$ cat config.mk
export PLATFORM = asap7
export DESIGN_NAME = tinyqv_instr_prefetch
export DESIGN_NICKNAME = d
export VERILOG_FILES = /design/src/rtl/tinyqv_instr_prefetch.sv
export SDC_FILE = /design/constraint.sdc
export NUM_CORES = 1
export LEC_CHECK = 0
export BUFFER_PORTS_ARGS = -buffer_cell BUFx2_ASAP7_75t_R
export CORE_MARGIN = 0.5
export CORE_UTILIZATION = 57
export CORNER = WC
export DETAILED_ROUTE_END_ITERATION = 6
export PLACE_DENSITY_LB_ADDON = 0.2
export SLEW_MARGIN = 20
export SYNTH_ARGS = -nofsm -noshare
export SYNTH_HDL_FRONTEND = slang
export SYNTH_SLANG_ARGS = --single-unit
$ cat constraint.sdc
# times in ps, capacitances in fF
create_clock -name clk -period 520 [get_ports clk]
set_input_delay 26 -clock clk [delete_from_list [all_inputs] [get_ports clk]]
set_output_delay 26 -clock clk [all_outputs]
set_load 2 [all_outputs]
$ cat src/rtl/tinyqv_instr_prefetch.sv
// Instruction prefetch for the tiny45 core: halfword reads into a small FIFO,
// presenting a 32-bit instruction and its PC, with pop and branch-redirect handling.
module tinyqv_instr_prefetch #(
  parameter int unsigned          ADDR_BITS  = 24,
  parameter int unsigned          DEPTH_HW   = 4,
  parameter logic [ADDR_BITS-1:0] RESET_ADDR = '0
) (
  input  logic                 clk,
  input  logic                 rst,
  input  logic                 instr_complete,
  input  logic                 branch,
  input  logic [ADDR_BITS-1:0] branch_target,
  output logic [31:0]          instr,
  output logic [ADDR_BITS-1:0] pc,
  output logic                 instr_valid,
  output logic                 mem_req,
  output logic [ADDR_BITS-2:0] mem_addr,
  input  logic                 mem_ready,
  input  logic [15:0]          mem_data
);

  localparam int unsigned PTR_W = (DEPTH_HW > 1) ? $clog2(DEPTH_HW) : 1;
  localparam int unsigned CNT_W = $clog2(DEPTH_HW + 1);
  localparam logic [ADDR_BITS-1:0] RESET_PC = {RESET_ADDR[ADDR_BITS-1:1], 1'b0};

  logic [15:0]          fifo_q [DEPTH_HW];
  logic [CNT_W-1:0]     count_q, count_d;
  logic [PTR_W-1:0]     rd_ptr_q, rd_ptr_d;
  logic [PTR_W-1:0]     wr_ptr_q, wr_ptr_d;
  logic [ADDR_BITS-1:0] pc_q, pc_d;
  logic [ADDR_BITS-1:0] fetch_addr_q, fetch_addr_d;
  logic                 mem_req_q, mem_req_d;
  logic                 redirect, push, pop;
  logic                 unused_target_bit;

  assign unused_target_bit = branch_target[0];

  assign redirect = instr_complete && branch;
  assign push     = mem_req_q && mem_ready && !redirect;
  assign pop      = instr_complete && instr_valid && !branch;

  // Next-state for FIFO bookkeeping, PC, fetch address and request
  always_comb begin
    count_d      = count_q;
    rd_ptr_d     = rd_ptr_q;
    wr_ptr_d     = wr_ptr_q;
    pc_d         = pc_q;
    fetch_addr_d = fetch_addr_q;
    mem_req_d    = mem_req_q;
    if (redirect) begin
      count_d      = '0;
      rd_ptr_d     = '0;
      wr_ptr_d     = '0;
      pc_d         = {branch_target[ADDR_BITS-1:1], 1'b0};
      fetch_addr_d = {branch_target[ADDR_BITS-1:1], 1'b0};
      mem_req_d    = 1'b0;
    end else begin
      if (push) begin
        wr_ptr_d     = PTR_W'(wr_ptr_q + PTR_W'(1));
        fetch_addr_d = fetch_addr_q + ADDR_BITS'(2);
      end
      if (pop) begin
        rd_ptr_d = PTR_W'(rd_ptr_q + PTR_W'(2));
        pc_d     = pc_q + ADDR_BITS'(4);
      end
      count_d   = count_q + CNT_W'(push) - (pop ? CNT_W'(2) : CNT_W'(0));
      mem_req_d = (count_d < CNT_W'(DEPTH_HW));
    end
  end

  always_ff @(posedge clk) begin
    if (rst) begin
      count_q      <= '0;
      rd_ptr_q     <= '0;
      wr_ptr_q     <= '0;
      pc_q         <= RESET_PC;
      fetch_addr_q <= RESET_PC;
      mem_req_q    <= 1'b0;
    end else begin
      count_q      <= count_d;
      rd_ptr_q     <= rd_ptr_d;
      wr_ptr_q     <= wr_ptr_d;
      pc_q         <= pc_d;
      fetch_addr_q <= fetch_addr_d;
      mem_req_q    <= mem_req_d;
    end
  end

  // Halfword storage; contents beyond count are don't-care, so no reset
  always_ff @(posedge clk) begin
    if (push && !rst) begin
      fifo_q[wr_ptr_q] <= mem_data;
    end
  end

  assign instr       = {fifo_q[PTR_W'(rd_ptr_q + PTR_W'(1))], fifo_q[rd_ptr_q]};
  assign pc          = pc_q;
  assign instr_valid = (count_q >= CNT_W'(2));
  assign mem_req     = mem_req_q;
  assign mem_addr    = fetch_addr_q[ADDR_BITS-1:1];

endmodule

After elaboration in Yosys (flattened, before gate mapping)
Memories as Yosys holds them, arrays and structs flattened. A register that Yosys moved wholly into a read port is not among the register bits.
Index checks and enable logic that the tools add are counted.

storage, ports and cells
  bits in registers = 56
  latch bits = 0
  bits in writable memories = 64
  bits in read-only memories = 0
  bits of input ports = 45
  output and inout port bits = 81
  memories = 1

memories
  name    depth  width  rd ports  clocked after Yosys merged registers in  write ports  RTL line  source
  fifo_q  4      16     2         1                                        1            26        logic [15:0] fifo_q [DEPTH_HW];

cells by class
  add/sub/neg operators = 7
  $mul = 0
  div/mod/pow operators = 0
  magnitude comparators = 2
  equal/unequal tests = 0
  shifts and indexed selects = 0
  multiplexer cells = 9
  bitwise logic cells = 0
  reductions and logical operators = 12

operators with widths
  operator                                                                number
  24-bit 2-to-1 mux                                                       4
  24-bit by 2-bit adder with 24-bit output (second input constant)        1
  24-bit by 3-bit adder with 24-bit output (second input constant)        1
  1-bit logical AND                                                       6
  2-bit 2-to-1 mux                                                        3
  2-bit by 1-bit adder with 2-bit output (second input constant)          2
  2-bit nonzero test                                                      2
  3-bit by 1-bit adder with 3-bit output                                  1
  3-bit by 2-bit >= comparator with 1-bit output (second input constant)  1
  1-bit logical NOT                                                       3
  3-bit < comparator (second input constant)                              1
  3-bit by 2-bit subtractor with 3-bit output                             1
  2-bit adder (second input constant)                                     1
  1-bit 2-to-1 mux                                                        2
  2-bit OR reduction                                                      1

Logic depth before layout (Yosys ltp)
Gate-level depths: netlist of run 1.

  depth after elaboration = 6
  depth in mapped cells = 8
  mapped depth without buffers = 6

Worst setup path before layout of run 1
No wires, ideal clock.

  path type = register to register
  start point = reg fetch_addr_q[8]
  end point = reg fetch_addr_q[16]
  setup time = 7.9 ps
  data arrival time = 468.2 ps
  required time = 512.1 ps
  path slack = 43.9 ps
  cell stages (with the launch flop) = 7
  buffers on the path = 1
  cell sequence = DFFHQNx1 > OR5x2 > OR5x2 > OR3x1 > XNOR2x1 > OA211x2 > BUFx6f

between the ends
  word-level cells in the longest chain between the ends = 3

ends and longest elaborated chain
  item                                      RTL line  source
  from (decl)                               31        logic [ADDR_BITS-1:0] fetch_addr_q, fetch_addr_d;
  from (signal assigned)                    84        fetch_addr_q <= fetch_addr_d;
  24-bit by 2-bit adder with 24-bit output  60        fetch_addr_d = fetch_addr_q + ADDR_BITS'(2);
  24-bit 2-to-1 mux                         58        if (push) begin
  24-bit 2-to-1 mux                         50        if (redirect) begin

No other way between the ends. The select of a mux whose other input is x is not followed.
A chain may end at the register's enable or synchronous reset.

Worst setup path in the final report of run 1
  start point = reg fetch_addr_q[4]
  end point = reg fetch_addr_q[22]

The elaborated chain is that of the path after synthesis.

==> report_table.html, run 1 <==
<table>
<tr><th>Metric</th><th>Value</th></tr>
<tr><th colspan="2">STA</th></tr>
<tr><td>Max Fclk</td><td>2.00 GHz</td></tr>
<tr><td>Final period util</td><td>96.1%</td></tr>
<tr><td>Unrepaired setup endpoints after global routing</td><td>no</td></tr>
<tr><td>Total negative slack</td><td>0 ps</td></tr>
<tr><td>Final hold viol count</td><td>0</td></tr>
<tr><td>Final count of negative-setup-slack endpoints</td><td>0</td></tr>
<tr><td>Worst slew pin tran</td><td>235 ps</td></tr>
<tr><td>Number of pins exceeding their max-slew limit in the final report</td><td>0</td></tr>
<tr><td>Clock skew</td><td>10.4 ps</td></tr>
<tr><td>Max-Slew Margin vs Limit</td><td>between 20% and 30%</td></tr>
<tr><td>Post-layout min period</td><td>500 ps</td></tr>
<tr><th colspan="2">Global routing</th></tr>
<tr><td>Global-route total usage across every layer</td><td>13.0%</td></tr>
<tr><td>Wire length of the first global-routing pass</td><td>3050 microns</td></tr>
<tr><td>Overflow left after global routing</td><td>0</td></tr>
<tr><td>Maximum number of pins on one net before global-route repair</td><td>50</td></tr>
<tr><td>Via count of the first global-routing pass</td><td>6,864</td></tr>
<tr><th colspan="2">Layout</th></tr>
<tr><td>Diode insertion count for antenna repair</td><td>0</td></tr>
<tr><td>Synth-to-layout area growth</td><td>27.1%</td></tr>
<tr><td>Final Net Count</td><td>1,001</td></tr>
<tr><td>Fraction of layout cells with a size suffix above 1</td><td>roughly half</td></tr>
<tr><td>Final non-filler cell area</td><td>113 sq um</td></tr>
<tr><td>Final Non-Filler Cells</td><td>1,060</td></tr>
<tr><th colspan="2">Synth</th></tr>
<tr><td>Most used standard cell by instance count after synthesis</td><td>DFFHQNx1_ASAP7_75t_R</td></tr>
<tr><td>Cell area after synthesis</td><td>approximately 90 sq um</td></tr>
<tr><td>Yosys reg bits</td><td>118</td></tr>
<tr><td>Synth async-reset ratio</td><td>0%</td></tr>
<tr><td>Fraction of the yosys area taken by sequential cells</td><td>38.6%</td></tr>
<tr><td>Synthesized area per cell</td><td>0.123 sq um</td></tr>
<tr><td>Portion of synthesized cell area occupied by the leading cell type</td><td>38.6%</td></tr>
<tr><td>Main synth FF type</td><td>DFFHQNx1_ASAP7_75t_R</td></tr>
<tr><td>Cell type with the highest aggregate area in the netlist</td><td>DFFHQNx1_ASAP7_75t_R</td></tr>
<tr><td>Commonest cells in the synthesized netlist</td><td>DFFHQNx1_ASAP7_75t_R (118), OA21x2_ASAP7_75t_R (109), NAND2x1_ASAP7_75t_R (98)</td></tr>
<tr><td>Top cells by area in the synthesized netlist</td><td>DFFHQNx1_ASAP7_75t_R (39%), OA21x2_ASAP7_75t_R (12%), NAND2x1_ASAP7_75t_R (9.6%)</td></tr>
<tr><td>Unique masters post-synth</td><td>35</td></tr>
<tr><td>Synth Instances</td><td>slightly above 700</td></tr>
<tr><td>Synthesis warning total</td><td>1</td></tr>
<tr><td>Net count of the mapped netlist</td><td>768</td></tr>
<tr><th colspan="2">Clock network</th></tr>
<tr><td>TritonCTS clock tree</td><td>built</td></tr>
<tr><td>Number of buffers inserted for hold repair after clock tree synthesis</td><td>122</td></tr>
<tr><td>Post-CTS clock slew at the launch and capture registers of the worst setup and hold paths</td><td>22 ps</td></tr>
<tr><td>Number of buffers on the longest clock path</td><td>2</td></tr>
<tr><td>Clock latency of the later-clocked register in the worst-skew pair</td><td>124 ps</td></tr>
<tr><td>Total number of H-tree levels</td><td>4</td></tr>
<tr><td>Number of gates given a new drive strength after cts</td><td>0</td></tr>
<tr><td>Number of buffers added by the clock tree synthesis step</td><td>17</td></tr>
<tr><td>Clock root buffer</td><td>BUFx4_ASAP7_75t_R</td></tr>
<tr><td>Post-CTS setup buffer count</td><td>0</td></tr>
<tr><td>Sinks on the clock net</td><td>118</td></tr>
<tr><th colspan="2">Power and ir drop</th></tr>
<tr><td>Worst-case vdd ir drop</td><td>2.39 mV</td></tr>
<tr><td>Pwr Density</td><td>5840 nW/um^2</td></tr>
<tr><td>Leakage power total</td><td>1450 nW</td></tr>
<tr><th colspan="2">Worst setup path</th></tr>
<tr><td>Data required, critical path</td><td>approximately 620 ps</td></tr>
<tr><td>Crit path cell chain</td><td>OR5x1 -&gt; OR5x2 -&gt; NOR2x1 -&gt; AOI22x1 -&gt; BUFx2 -&gt; AOI21x1 -&gt; BUFx2</td></tr>
<tr><td>Category of the worst setup path launch point</td><td>flop</td></tr>
<tr><td>Slowest cell delay on critical path</td><td>112 ps</td></tr>
<tr><td>Count of cells along the worst register-to-register path</td><td>7</td></tr>
<tr><td>Critical Path Slowest Stage Cell</td><td>OR5x2_ASAP7_75t_R</td></tr>
<tr><td>Critical path endpoint category</td><td>flop</td></tr>
<tr><td>Critical path fanouts, max</td><td>6</td></tr>
<tr><td>WP data arrival</td><td>602 ps</td></tr>
<tr><td>Top cell by count, worst path</td><td>BUFx2_ASAP7_75t_R</td></tr>
<tr><td>Reg-to-reg setup timing slack</td><td>20 ps</td></tr>
<tr><td>Crit path kind</td><td>flop to flop</td></tr>
<tr><th colspan="2">Floorplanning</th></tr>
<tr><td>Die extent in y</td><td>13.5 microns</td></tr>
<tr><td>Effective utilization at floorplan</td><td>57.8%</td></tr>
<tr><td>Die area</td><td>182 sq um</td></tr>
<tr><td>Boundary pin count</td><td>126</td></tr>
<tr><td>CORE AREA</td><td>154 sq um</td></tr>
<tr><td>Die boundary width</td><td>around 14 microns</td></tr>
<tr><td>Total number of placement rows</td><td>46</td></tr>
<tr><th colspan="2">Status</th></tr>
<tr><td>Status</td><td>finished clean</td></tr>
<tr><th colspan="2">Detailed routing</th></tr>
<tr><td>Routed wire length</td><td>1910 microns</td></tr>
<tr><td>DRT Pass-1 Iters</td><td>4</td></tr>
<tr><td>DRC viols</td><td>0</td></tr>
<tr><td>Via/cell ratio</td><td>6.90</td></tr>
<tr><td>Number of DRC markers in iteration 0</td><td>about 110</td></tr>
<tr><td>Average wire length per cell after detail routing</td><td>1.80 microns</td></tr>
<tr><td>Antenna Nets Post-Route</td><td>0</td></tr>
<tr><td>Routed via count</td><td>7,312</td></tr>
<tr><th colspan="2">Place</th></tr>
<tr><td>Post-detailed-placement cell area</td><td>98.4 sq um</td></tr>
<tr><td>Count of input and output buffers</td><td>123</td></tr>
<tr><td>Final GP Congestion</td><td>0.570</td></tr>
<tr><td>Total placed cells including tap cells</td><td>905</td></tr>
<tr><td>HPWL reported at the end of detailed placement</td><td>1290 microns</td></tr>
<tr><th colspan="2">Min path</th></tr>
<tr><td>Worst hold path cell count</td><td>4</td></tr>
<tr><td>Path type of the worst min-delay path</td><td>input pin to flop</td></tr>
<tr><th colspan="2">Job</th></tr>
<tr><td>Maxcap violations</td><td>0</td></tr>
</table>
==> sequential cells by signal (all words and copies together) (netlist names), named ones only <==
| register | count |
|---|---|
| fetch_addr_q | 23 |
| count_q | 3 |
| rd_ptr_q | 1 |
| mem_req | 1 |
| wr_ptr_q | 2 |
| pc | 23 |
| fifo_q | 64 |
==> kinds of logic after synthesis <==
family,after synthesis,synth area share [%]
AO/OA/AOI/OAI,187,22.1
XOR/XNOR,24,4.35
buffers and inverters,141,8.80
flip-flops,118,38.6
other,1,0.0490
AND/OR/NAND/NOR,252,26.2
==> critical path: cells and delay by family, from the launching register on <==
kind	cells	cell delay, ps
and+or+nand+nor	3	265
DFF	1	98
buffers and inverters	2	74
AOI/OAI and AO/OA	2	42
==> through the flow <==
step / worst slack [ps] / util, % / hold WS [ps] / total power, W
floorplan: 43.9 / - / 36.3 / 0.000352
global placement: 51.7 / 63.8 / 70.4 / 0.000381
detailed placement: 43.0 / 63.8 / 71.9 / 0.000383
CTS: 27.5 / 73.4 / 0.356 / 0.000662
global route: 10.2 / 73.5 / 2.51 / 0.000678
finish: 20.4 / 73.5 / 8.46 / 0.000662
==> final cells by class <==
class / count / area [sq um]
fill: 774 / 40.9
clock buffer: 24 / 5.32
tap: 92 / 2.68
multi-input combinational: 463 / 46.9
timing repair buffer: 266 / 19.5
clock inverter: 7 / 0.583
tie: 1 / 0.0437
inverter: 89 / 3.91
sequential: 118 / 34.4
==> report_power, final <==
part           internal (W)  switching (W)  total [W]
sequential         0.000243      0.0000171   0.000260
clock              0.000174      0.0000917   0.000266
combinational     0.0000791      0.0000556   0.000136
==> layout by cell type, fill, tap and decap left out, drive strengths merged, types with 3 or more instances in the layout <==
cell type,Yosys,routed
AND2,13,13
AND3,21,21
AND4,5,5
AND5,3,3
AO21,29,29
AO32,9,9
AOI21,9,9
AOI211,3,3
BUF,52,290
DFFHQN,118,118
INV,89,96
NAND2,98,98
NOR2,40,40
NOR3,5,5
OA21,109,109
OA211,13,13
OAI21,11,11
OR2,5,5
OR3,29,29
OR4,22,22
OR5,11,11
XNOR2,24,24
==> final timing paths <==
check,from,end
setup / recovery,fetch_addr_q[4],fetch_addr_q[22]
hold / removal,branch_target[23],pc[23]
setup reg to reg,fetch_addr_q[4],fetch_addr_q[22]
hold reg to reg,fifo_q[3][8],fifo_q[3][8]
==> metal layers <==
| layer | track usage, % | up-vias | routed length, microns |
|---|---|---|---|
| M7 | 0 | - | 0 |
| M6 | 0 | 0 | 0 |
| M5 | 4.59 | 0 | 79 |
| M4 | 3.72 | 106 | 177 |
| M3 | 28.6 | 503 | 1010 |
| M2 | 25.9 | 3828 | 644 |
| M1 | - | 2875 | - |
No activity file was read; power rests on OpenSTA's default activity.
==> inputs of run 2 (changes only) <==
--- a/config.mk
+++ b/config.mk
@@ -5,9 +5,10 @@
 export SDC_FILE = /design/constraint.sdc
 export NUM_CORES = 1
 export LEC_CHECK = 0
+export ABC_AREA = 1
 export BUFFER_PORTS_ARGS = -buffer_cell BUFx2_ASAP7_75t_R
 export CORE_MARGIN = 0.5
-export CORE_UTILIZATION = 57
+export CORE_UTILIZATION = 58
 export CORNER = WC
 export DETAILED_ROUTE_END_ITERATION = 6
 export PLACE_DENSITY_LB_ADDON = 0.2
==> run 2 against run 1 <==
Via count up 4.5%; global-route usage rose by 0.10 points; clock skew down 0.27 ps; sequential power is 7% higher; synthesized cell count is 14% higher; non-clock buffer count shrank 8.
==> report_table.html, run 2 <==
<table>
<tr><th>Metric</th><th>Value</th></tr>
<tr><th colspan="2">Status</th></tr>
<tr><td>Status</td><td>finished clean</td></tr>
<tr><th colspan="2">Detailed routing</th></tr>
<tr><td>Routed via count</td><td>7,640</td></tr>
<tr><td>Antenna Nets Post-Route</td><td>0</td></tr>
<tr><td>Average wire length per cell after detail routing</td><td>1.73 microns</td></tr>
<tr><td>Routed wire length</td><td>2030 microns</td></tr>
<tr><td>DRC viols</td><td>0</td></tr>
<tr><td>Via/cell ratio</td><td>about 6.5</td></tr>
<tr><td>DRT Pass-1 Iters</td><td>3</td></tr>
<tr><td>Number of DRC markers in iteration 0</td><td>101</td></tr>
<tr><th colspan="2">Clock network</th></tr>
<tr><td>Sinks on the clock net</td><td>118</td></tr>
<tr><td>Number of buffers added by the clock tree synthesis step</td><td>17</td></tr>
<tr><td>Post-CTS clock slew at the launch and capture registers of the worst setup and hold paths</td><td>22 ps</td></tr>
<tr><td>TritonCTS clock tree</td><td>built</td></tr>
<tr><td>Clock latency of the later-clocked register in the worst-skew pair</td><td>approximately 120 ps</td></tr>
<tr><td>Number of buffers on the longest clock path</td><td>2</td></tr>
<tr><td>Total number of H-tree levels</td><td>4</td></tr>
<tr><td>Number of gates given a new drive strength after cts</td><td>0</td></tr>
<tr><td>Clock root buffer</td><td>BUFx4_ASAP7_75t_R</td></tr>
<tr><th colspan="2">Place</th></tr>
<tr><td>Count of input and output buffers</td><td>123</td></tr>
<tr><td>HPWL reported at the end of detailed placement</td><td>approximately 1400 microns</td></tr>
<tr><td>Setup WS pre-CTS</td><td>91.8 ps</td></tr>
<tr><td>Final GP Congestion</td><td>0.559</td></tr>
<tr><td>Total placed cells including tap cells</td><td>1,009</td></tr>
<tr><th colspan="2">STA</th></tr>
<tr><td>Max-Slew Margin vs Limit</td><td>28.7%</td></tr>
<tr><td>Final hold viol count</td><td>0</td></tr>
<tr><td>Post-layout min period</td><td>459 ps</td></tr>
<tr><td>Final period util</td><td>about 90%</td></tr>
<tr><td>Number of pins exceeding their max-slew limit in the final report</td><td>0</td></tr>
<tr><td>Clock skew</td><td>10.1 ps</td></tr>
<tr><td>Final Worst Setup Slack</td><td>60.5 ps</td></tr>
<tr><td>Worst slew pin tran</td><td>228 ps</td></tr>
<tr><td>Total negative slack</td><td>0 ps</td></tr>
<tr><td>Unrepaired setup endpoints after global routing</td><td>no</td></tr>
<tr><td>Final count of negative-setup-slack endpoints</td><td>0</td></tr>
<tr><td>Max Fclk</td><td>2.18 GHz</td></tr>
<tr><td>Post-route worst hold slack</td><td>approximately 7.4 ps</td></tr>
<tr><th colspan="2">Floorplanning</th></tr>
<tr><td>Die extent in y</td><td>~14 microns</td></tr>
<tr><td>Die area</td><td>196 sq um</td></tr>
<tr><td>Die boundary width</td><td>14.0 microns</td></tr>
<tr><td>Effective utilization at floorplan</td><td>~60%</td></tr>
<tr><td>Total number of placement rows</td><td>47</td></tr>
<tr><td>CORE AREA</td><td>164 sq um</td></tr>
<tr><td>Boundary pin count</td><td>between 100 and 150</td></tr>
<tr><th colspan="2">Synth</th></tr>
<tr><td>Unique masters post-synth</td><td>31</td></tr>
<tr><td>Synthesized area per cell</td><td>0.119 sq um</td></tr>
<tr><td>Commonest cells in the synthesized netlist</td><td>NOR2x1_ASAP7_75t_R (138), AO21x1_ASAP7_75t_R (129), DFFHQNx1_ASAP7_75t_R (118)</td></tr>
<tr><td>Cell type with the highest aggregate area in the netlist</td><td>DFFHQNx1_ASAP7_75t_R</td></tr>
<tr><td>Net count of the mapped netlist</td><td>a little under 900</td></tr>
<tr><td>Synthesis warning total</td><td>1</td></tr>
<tr><td>Synth Instances</td><td>824</td></tr>
<tr><td>Yosys reg bits</td><td>between 100 and 150</td></tr>
<tr><td>Most used standard cell by instance count after synthesis</td><td>NOR2x1_ASAP7_75t_R</td></tr>
<tr><td>Portion of synthesized cell area occupied by the leading cell type</td><td>between 30% and 40%</td></tr>
<tr><td>Top cells by area in the synthesized netlist</td><td>DFFHQNx1_ASAP7_75t_R (35%), NOR2x1_ASAP7_75t_R (12%), AO21x1_ASAP7_75t_R (12%)</td></tr>
<tr><td>Fraction of the yosys area taken by sequential cells</td><td>between 30% and 40%</td></tr>
<tr><td>Cell area after synthesis</td><td>roughly 98 sq um</td></tr>
<tr><td>Synth async-reset ratio</td><td>0%</td></tr>
<tr><td>Main synth FF type</td><td>DFFHQNx1_ASAP7_75t_R</td></tr>
<tr><th colspan="2">Worst setup path</th></tr>
<tr><td>Startpoint of the most critical register-to-register path</td><td>pc[2]</td></tr>
<tr><td>Worst setup path end</td><td>instr[21]</td></tr>
<tr><td>Critical Path Slowest Stage Cell</td><td>INVx1_ASAP7_75t_R</td></tr>
<tr><td>Critical path fanouts, max</td><td>9</td></tr>
<tr><td>Critical path endpoint category</td><td>output port</td></tr>
<tr><td>Data required, critical path</td><td>494 ps</td></tr>
<tr><td>Slowest cell delay on critical path</td><td>approximately 85 ps</td></tr>
<tr><td>Category of the worst setup path launch point</td><td>flop</td></tr>
<tr><td>Startpoint of the most critical setup path</td><td>rd_ptr_q[1]</td></tr>
<tr><td>Crit path cell chain</td><td>INVx1 -&gt; BUFx3 -&gt; AOI21x1 -&gt; BUFx2</td></tr>
<tr><td>Largest delay contributor family on the critical path</td><td>buffers and inverters</td></tr>
<tr><td>Count of cells along the worst register-to-register path</td><td>7</td></tr>
<tr><td>Crit path kind</td><td>flop to output port</td></tr>
<tr><td>Critical path buffers and inverters</td><td>3</td></tr>
<tr><td>WP data arrival</td><td>433 ps</td></tr>
<tr><td>Number of cells on the critical path</td><td>4</td></tr>
<tr><td>Worst r2r dst</td><td>pc[15]</td></tr>
<tr><td>Reg-to-reg setup timing slack</td><td>93 ps</td></tr>
<tr><th colspan="2">Layout</th></tr>
<tr><td>Max FFs per register</td><td>between 60 and 70</td></tr>
<tr><td>Final Non-Filler Cells</td><td>approximately 1,200</td></tr>
<tr><td>Synth-to-layout area growth</td><td>24.8%</td></tr>
<tr><td>Final Net Count</td><td>1,106</td></tr>
<tr><td>Commonest cells after routing, fill and taps aside</td><td>BUFx2_ASAP7_75t_R (256), NOR2x1_ASAP7_75t_R (138), AO21x1_ASAP7_75t_R (129)</td></tr>
<tr><td>Most common library cell in the layout ignoring fill and taps</td><td>BUFx2_ASAP7_75t_R</td></tr>
<tr><td>Fraction of layout cells with a size suffix above 1</td><td>36.2%</td></tr>
<tr><td>Number of fill cells</td><td>834</td></tr>
<tr><td>Diode insertion count for antenna repair</td><td>0</td></tr>
<tr><td>Sequential Area</td><td>34.4 sq um</td></tr>
<tr><td>Multi-input gate area</td><td>55.4 sq um</td></tr>
<tr><td>Largest Register</td><td>fifo_q</td></tr>
<tr><th colspan="2">Min path</th></tr>
<tr><td>Path type of the worst min-delay path</td><td>input pin to flop</td></tr>
<tr><th colspan="2">Power and ir drop</th></tr>
<tr><td>Leakage power total</td><td>1520 nW</td></tr>
<tr><td>Power consumption</td><td>~0.00071 W</td></tr>
<tr><td>Pwr Density</td><td>5840 nW/um^2</td></tr>
<tr><td>Worst-case vdd ir drop</td><td>2.51 mV</td></tr>
<tr><th colspan="2">Global routing</th></tr>
<tr><td>Maximum number of pins on one net before global-route repair</td><td>37</td></tr>
<tr><td>Global-route total usage across every layer</td><td>13.1%</td></tr>
<tr><td>Via count of the first global-routing pass</td><td>7,379</td></tr>
<tr><td>Overflow left after global routing</td><td>0</td></tr>
<tr><td>Wire length of the first global-routing pass</td><td>3340 microns</td></tr>
<tr><th colspan="2">Job</th></tr>
<tr><td>Maxcap violations</td><td>0</td></tr>
</table>
run 2: cell count changes after synthesis, moves of 20 or more:
cell / delta
XNOR2x2_ASAP7_75t_R: -22
OR3x1_ASAP7_75t_R: -25
NOR2x1_ASAP7_75t_R: +98
BUFx2_ASAP7_75t_R: -24
OR4x1_ASAP7_75t_R: -20
AOI21x1_ASAP7_75t_R: +57
AND2x2_ASAP7_75t_R: +22
NAND2x1_ASAP7_75t_R: -20
OA21x2_ASAP7_75t_R: -72
AO21x1_ASAP7_75t_R: +100
run 2: worst min-delay path by stage:
stage,start,endpoint,slack (ps),depth (start not counted)
after CTS,branch_target[13],fetch_addr_q[13],0.7,6
after global placement,branch_target[9],pc[9],70,3
after detailed placement,branch_target[9],pc[9],71,3
final,branch,flop,7,4
after floorplan,branch_target[8],fetch_addr_q[8],37,2
after global routing,branch_target[9],fetch_addr_q[9],2,5
run 2: per-layer routing:
layer	wire (microns)	GRT usage, %
M6	0	0
M7	0	0
M5	65	3.75
M2	728	28.2
M3	1070	28.5
M4	164	2.87
run 2: cell families (layout without fill, tap and decap cells):
group	after synthesis	after routing	share of synthesized area, %
flops	118	118	35.1
other cells	1	1	0.0447
compound gates	264	264	27.1
simple gates	299	299	29.0
buf+inv	139	389	8.23
xor+xnor	3	3	0.491
run 2: area by class of cell:
class | instances | area share [%]
clock inverters | 9 | 1.04
repair buffers | 258 | 15.4
well taps | 94 | 2.24
tie cells | 1 | 0.0358
flip-flops and latches | 118 | 28.2
multi-input cells | 566 | 45.3
inverters | 99 | 3.61
clock buffers | 23 | 4.19
run 2: worst min-delay path: stages:
cell                delay (ps)
BUFx2_ASAP7_75t_R           39
NOR2x2_ASAP7_75t_R          31
XOR2x2_ASAP7_75t_R          40
NOR2x1_ASAP7_75t_R          13
run 2: timing repair:
action | CTS | global route
hold buffers | 125 | 2
setup buffers | 0 | 0
hold endpoints to repair | 109 | 4
run 2: stage by stage:
step                cell area, sq um  util [%]
global route                     122      74.7
detailed placement               107      65.1
CTS                              122      74.6
floorplan                       97.9         -
finish                           122      74.7
global placement                 107      65.1
run 2: report_power, final:
group	switching (W)	total, W	internal (W)	leakage (nW)
clock	0.0000981	0.000269	0.000171	121
sequential	0.0000217	0.000277	0.000255	353
combinational	0.0000756	0.000169	0.0000922	1040
==> inputs of run 3 (changes only) <==
--- a/config.mk
+++ b/config.mk
@@ -7,6 +7,7 @@
 export LEC_CHECK = 0
 export ABC_AREA = 1
 export BUFFER_PORTS_ARGS = -buffer_cell BUFx2_ASAP7_75t_R
+export CORE_ASPECT_RATIO = 2
 export CORE_MARGIN = 0.5
 export CORE_UTILIZATION = 58
 export CORNER = WC
==> run 3 against run 2 <==
Worst hold slack worse by 1.1 ps; maximum frequency is 2.0% lower; core utilization is 0.30 points lower; critical path depth is 1 lower; setup slack worse by 9.3 ps; clock power is 2% lower; final cell count is 3.2% higher; via count is 0.56% higher; clock-buffer cell count is 7 higher; global-route usage is 1.3 points higher; wire length is 11% higher; power is 0.80% lower; critical endpoint is now instr[6]; highest routed layer unchanged.
==> report_table.html, run 3 (synthesis gave the netlist of run 2 again) <==
<table>
<tr><th>Metric</th><th>Value</th></tr>
<tr><th colspan="2">Status</th></tr>
<tr><td>Status</td><td>finished clean</td></tr>
<tr><th colspan="2">STA</th></tr>
<tr><td>Max-Slew Margin vs Limit</td><td>26.4%</td></tr>
<tr><td>Final Worst Setup Slack</td><td>51.2 ps</td></tr>
<tr><td>Total negative slack</td><td>0 ps</td></tr>
<tr><td>Unrepaired setup endpoints after global routing</td><td>no</td></tr>
<tr><td>Clock skew</td><td>7.33 ps</td></tr>
<tr><td>Number of pins exceeding their max-slew limit in the final report</td><td>0</td></tr>
<tr><td>Post-layout min period</td><td>469 ps</td></tr>
<tr><td>Final hold viol count</td><td>0</td></tr>
<tr><td>Worst slew pin tran</td><td>about 240 ps</td></tr>
<tr><td>Final count of negative-setup-slack endpoints</td><td>0</td></tr>
<tr><td>Final period util</td><td>90.2%</td></tr>
<tr><td>Max Fclk</td><td>roughly 2.1 GHz</td></tr>
<tr><th colspan="2">Clock network</th></tr>
<tr><td>TritonCTS clock tree</td><td>built</td></tr>
<tr><td>Number of buffers added by the clock tree synthesis step</td><td>17</td></tr>
<tr><td>Sinks on the clock net</td><td>approximately 120</td></tr>
<tr><td>Number of buffers on the longest clock path</td><td>2</td></tr>
<tr><td>Post-CTS clock slew at the launch and capture registers of the worst setup and hold paths</td><td>approximately 22 ps</td></tr>
<tr><td>Clock latency of the later-clocked register in the worst-skew pair</td><td>122 ps</td></tr>
<tr><td>Post-CTS setup buffer count</td><td>0</td></tr>
<tr><td>Total number of H-tree levels</td><td>4</td></tr>
<tr><td>Clock root buffer</td><td>BUFx4_ASAP7_75t_R</td></tr>
<tr><td>Number of gates given a new drive strength after cts</td><td>0</td></tr>
<tr><th colspan="2">Layout</th></tr>
<tr><td>Diode insertion count for antenna repair</td><td>0</td></tr>
<tr><td>Final non-filler cell area</td><td>between 100 and 150 sq um</td></tr>
<tr><td>Number of fill cells</td><td>about 870</td></tr>
<tr><td>Final Net Count</td><td>1,103</td></tr>
<tr><td>Final Non-Filler Cells</td><td>1,205</td></tr>
<tr><td>Most common library cell in the layout ignoring fill and taps</td><td>BUFx2_ASAP7_75t_R</td></tr>
<tr><td>Largest Register</td><td>fifo_q</td></tr>
<tr><td>Commonest cells after routing, fill and taps aside</td><td>BUFx2_ASAP7_75t_R (258), NOR2x1_ASAP7_75t_R (138), AO21x1_ASAP7_75t_R (129)</td></tr>
<tr><td>Synth-to-layout area growth</td><td>25.3%</td></tr>
<tr><td>Fraction of layout cells with a size suffix above 1</td><td>36.0%</td></tr>
<tr><td>Final core area utilization</td><td>between 70% and 80%</td></tr>
<tr><td>Max FFs per register</td><td>64</td></tr>
<tr><th colspan="2">Global routing</th></tr>
<tr><td>Via count of the first global-routing pass</td><td>7,572</td></tr>
<tr><td>Maximum number of pins on one net before global-route repair</td><td>37</td></tr>
<tr><td>Wire length of the first global-routing pass</td><td>roughly 3500 microns</td></tr>
<tr><td>Overflow left after global routing</td><td>0</td></tr>
<tr><td>Global-route total usage across every layer</td><td>14.4%</td></tr>
<tr><th colspan="2">Floorplanning</th></tr>
<tr><td>Total number of placement rows</td><td>67</td></tr>
<tr><td>Effective utilization at floorplan</td><td>around three fifths</td></tr>
<tr><td>Die extent in y</td><td>approximately 19 microns</td></tr>
<tr><td>Die boundary width</td><td>10.2 microns</td></tr>
<tr><td>Die area</td><td>197 sq um</td></tr>
<tr><td>CORE AREA</td><td>around 170 sq um</td></tr>
<tr><td>Boundary pin count</td><td>126</td></tr>
<tr><th colspan="2">Detailed routing</th></tr>
<tr><td>Average wire length per cell after detail routing</td><td>1.87 microns</td></tr>
<tr><td>DRC viols</td><td>0</td></tr>
<tr><td>Antenna Nets Post-Route</td><td>0</td></tr>
<tr><td>DRT Pass-1 Iters</td><td>3</td></tr>
<tr><td>Via/cell ratio</td><td>between 6 and 7</td></tr>
<tr><td>M4 wire len</td><td>138 microns</td></tr>
<tr><td>M2 layer wirelength in the final routing</td><td>655 microns</td></tr>
<tr><td>M3 WL post-DR</td><td>1380 microns</td></tr>
<tr><td>Routed wire length</td><td>2250 microns</td></tr>
<tr><td>Number of DRC markers in iteration 0</td><td>143</td></tr>
<tr><td>Routed via count</td><td>7,683</td></tr>
<tr><th colspan="2">Power and ir drop</th></tr>
<tr><td>Int Pwr</td><td>0.000522 W</td></tr>
<tr><td>Leakage power total</td><td>1510 nW</td></tr>
<tr><td>Worst-case vdd ir drop</td><td>2.76 mV</td></tr>
<tr><td>Power share of the combinational group</td><td>a little under a quarter</td></tr>
<tr><td>Share of power burned in registers</td><td>39.1%</td></tr>
<tr><td>Share of power burned in the clock network</td><td>37.1%</td></tr>
<tr><td>Pwr Density</td><td>5770 nW/um^2</td></tr>
<tr><td>Switch share</td><td>around a quarter</td></tr>
<tr><td>Sw power</td><td>0.000186 W</td></tr>
<tr><th colspan="2">Worst setup path</th></tr>
<tr><td>Critical path endpoint category</td><td>output port</td></tr>
<tr><td>Crit path kind</td><td>flop to output port</td></tr>
<tr><td>Critical path fanouts, max</td><td>32</td></tr>
<tr><td>Category of the worst setup path launch point</td><td>flop</td></tr>
<tr><td>WP data arrival</td><td>443 ps</td></tr>
<tr><td>Data required, critical path</td><td>494 ps</td></tr>
<tr><th colspan="2">Min path</th></tr>
<tr><td>Path type of the worst min-delay path</td><td>input pin to flop</td></tr>
<tr><th colspan="2">Place</th></tr>
<tr><td>Count of input and output buffers</td><td>between 100 and 150</td></tr>
<tr><td>Total placed cells including tap cells</td><td>approximately 1,000</td></tr>
<tr><td>Post-detailed-placement cell area</td><td>108 sq um</td></tr>
<tr><td>Setup WS pre-CTS</td><td>between 90 and 100 ps</td></tr>
<tr><td>Final GP Congestion</td><td>0.537</td></tr>
<tr><td>HPWL reported at the end of detailed placement</td><td>1600 microns</td></tr>
<tr><th colspan="2">Job</th></tr>
<tr><td>Maxcap violations</td><td>0</td></tr>
</table>
==> run 3: repair_timing <==
action | in CTS | in global routing
hold endpoints to repair | 110 | 1
endpoints found under the setup margin | 0 | 0
hold buffers | 123 | 1
==> run 3: area by class of cell <==
type | count | area [sq um] | area share (%)
multi-input cells | 566 | 55.4 | 45.2
flip-flops and latches | 118 | 34.4 | 28.0
repair buffers | 255 | 18.7 | 15.2
clock buffers | 30 | 5.70 | 4.64
inverters | 99 | 4.42 | 3.60
well taps | 134 | 3.91 | 3.18
clock inverters | 2 | 0.175 | 0.143
tie cells | 1 | 0.0437 | 0.0356
==> run 3: power groups by stage <==
stage | Sequential [W] | Combinational [W] | Clock [W]
finish | 0.000277 | 0.000168 | 0.000263
global route | 0.000279 | 0.000175 | 0.000273
CTS | 0.000277 | 0.000167 | 0.000265
detailed placement | 0.000284 | 0.000152 | 0
global placement | 0.000283 | 0.000150 | 0
floorplan | 0.000281 | 0.000113 | 0
==> run 3: stage by stage <==
stage / hold WS (ps) / total power [W]
floorplan: 37.1 / 0.000394
global placement: 70.5 / 0.000433
detailed placement: 71.4 / 0.000435
CTS: 0.217 / 0.000710
global route: 0.522 / 0.000726
finish: 6.30 / 0.000709
==> run 3: final timing paths <==
kind / start / endpoint / slack, ps / cells after the start
max: flop / instr[6] / 51 / 3
min: rst / pc[5] / 6 / 4
max reg2reg: pc[2] / pc[15] / 79 / 7
min reg2reg: fifo_q[1][12] / fifo_q[1][12] / 106 / 2
==> run 3: worst max-delay path: stages (launching register included) <==
cell and delay [ps]:
DFFHQNx2_ASAP7_75t_R 183, NOR2x1_ASAP7_75t_R 44, AO21x1_ASAP7_75t_R 51, BUFx2_ASAP7_75t_R 41
==> run 3: routing by layer <==
layer | part of all wire (%) | global-route usage, % | up-vias
M7 | 0 | 0 | -
M2 | 29 | 23.7 | 4078
M3 | 61 | 37.2 | 394
M5 | 3.5 | 4.09 | 0
M4 | 6.1 | 3.15 | 89
M1 | - | - | 3122
M6 | 0 | 0 | 0
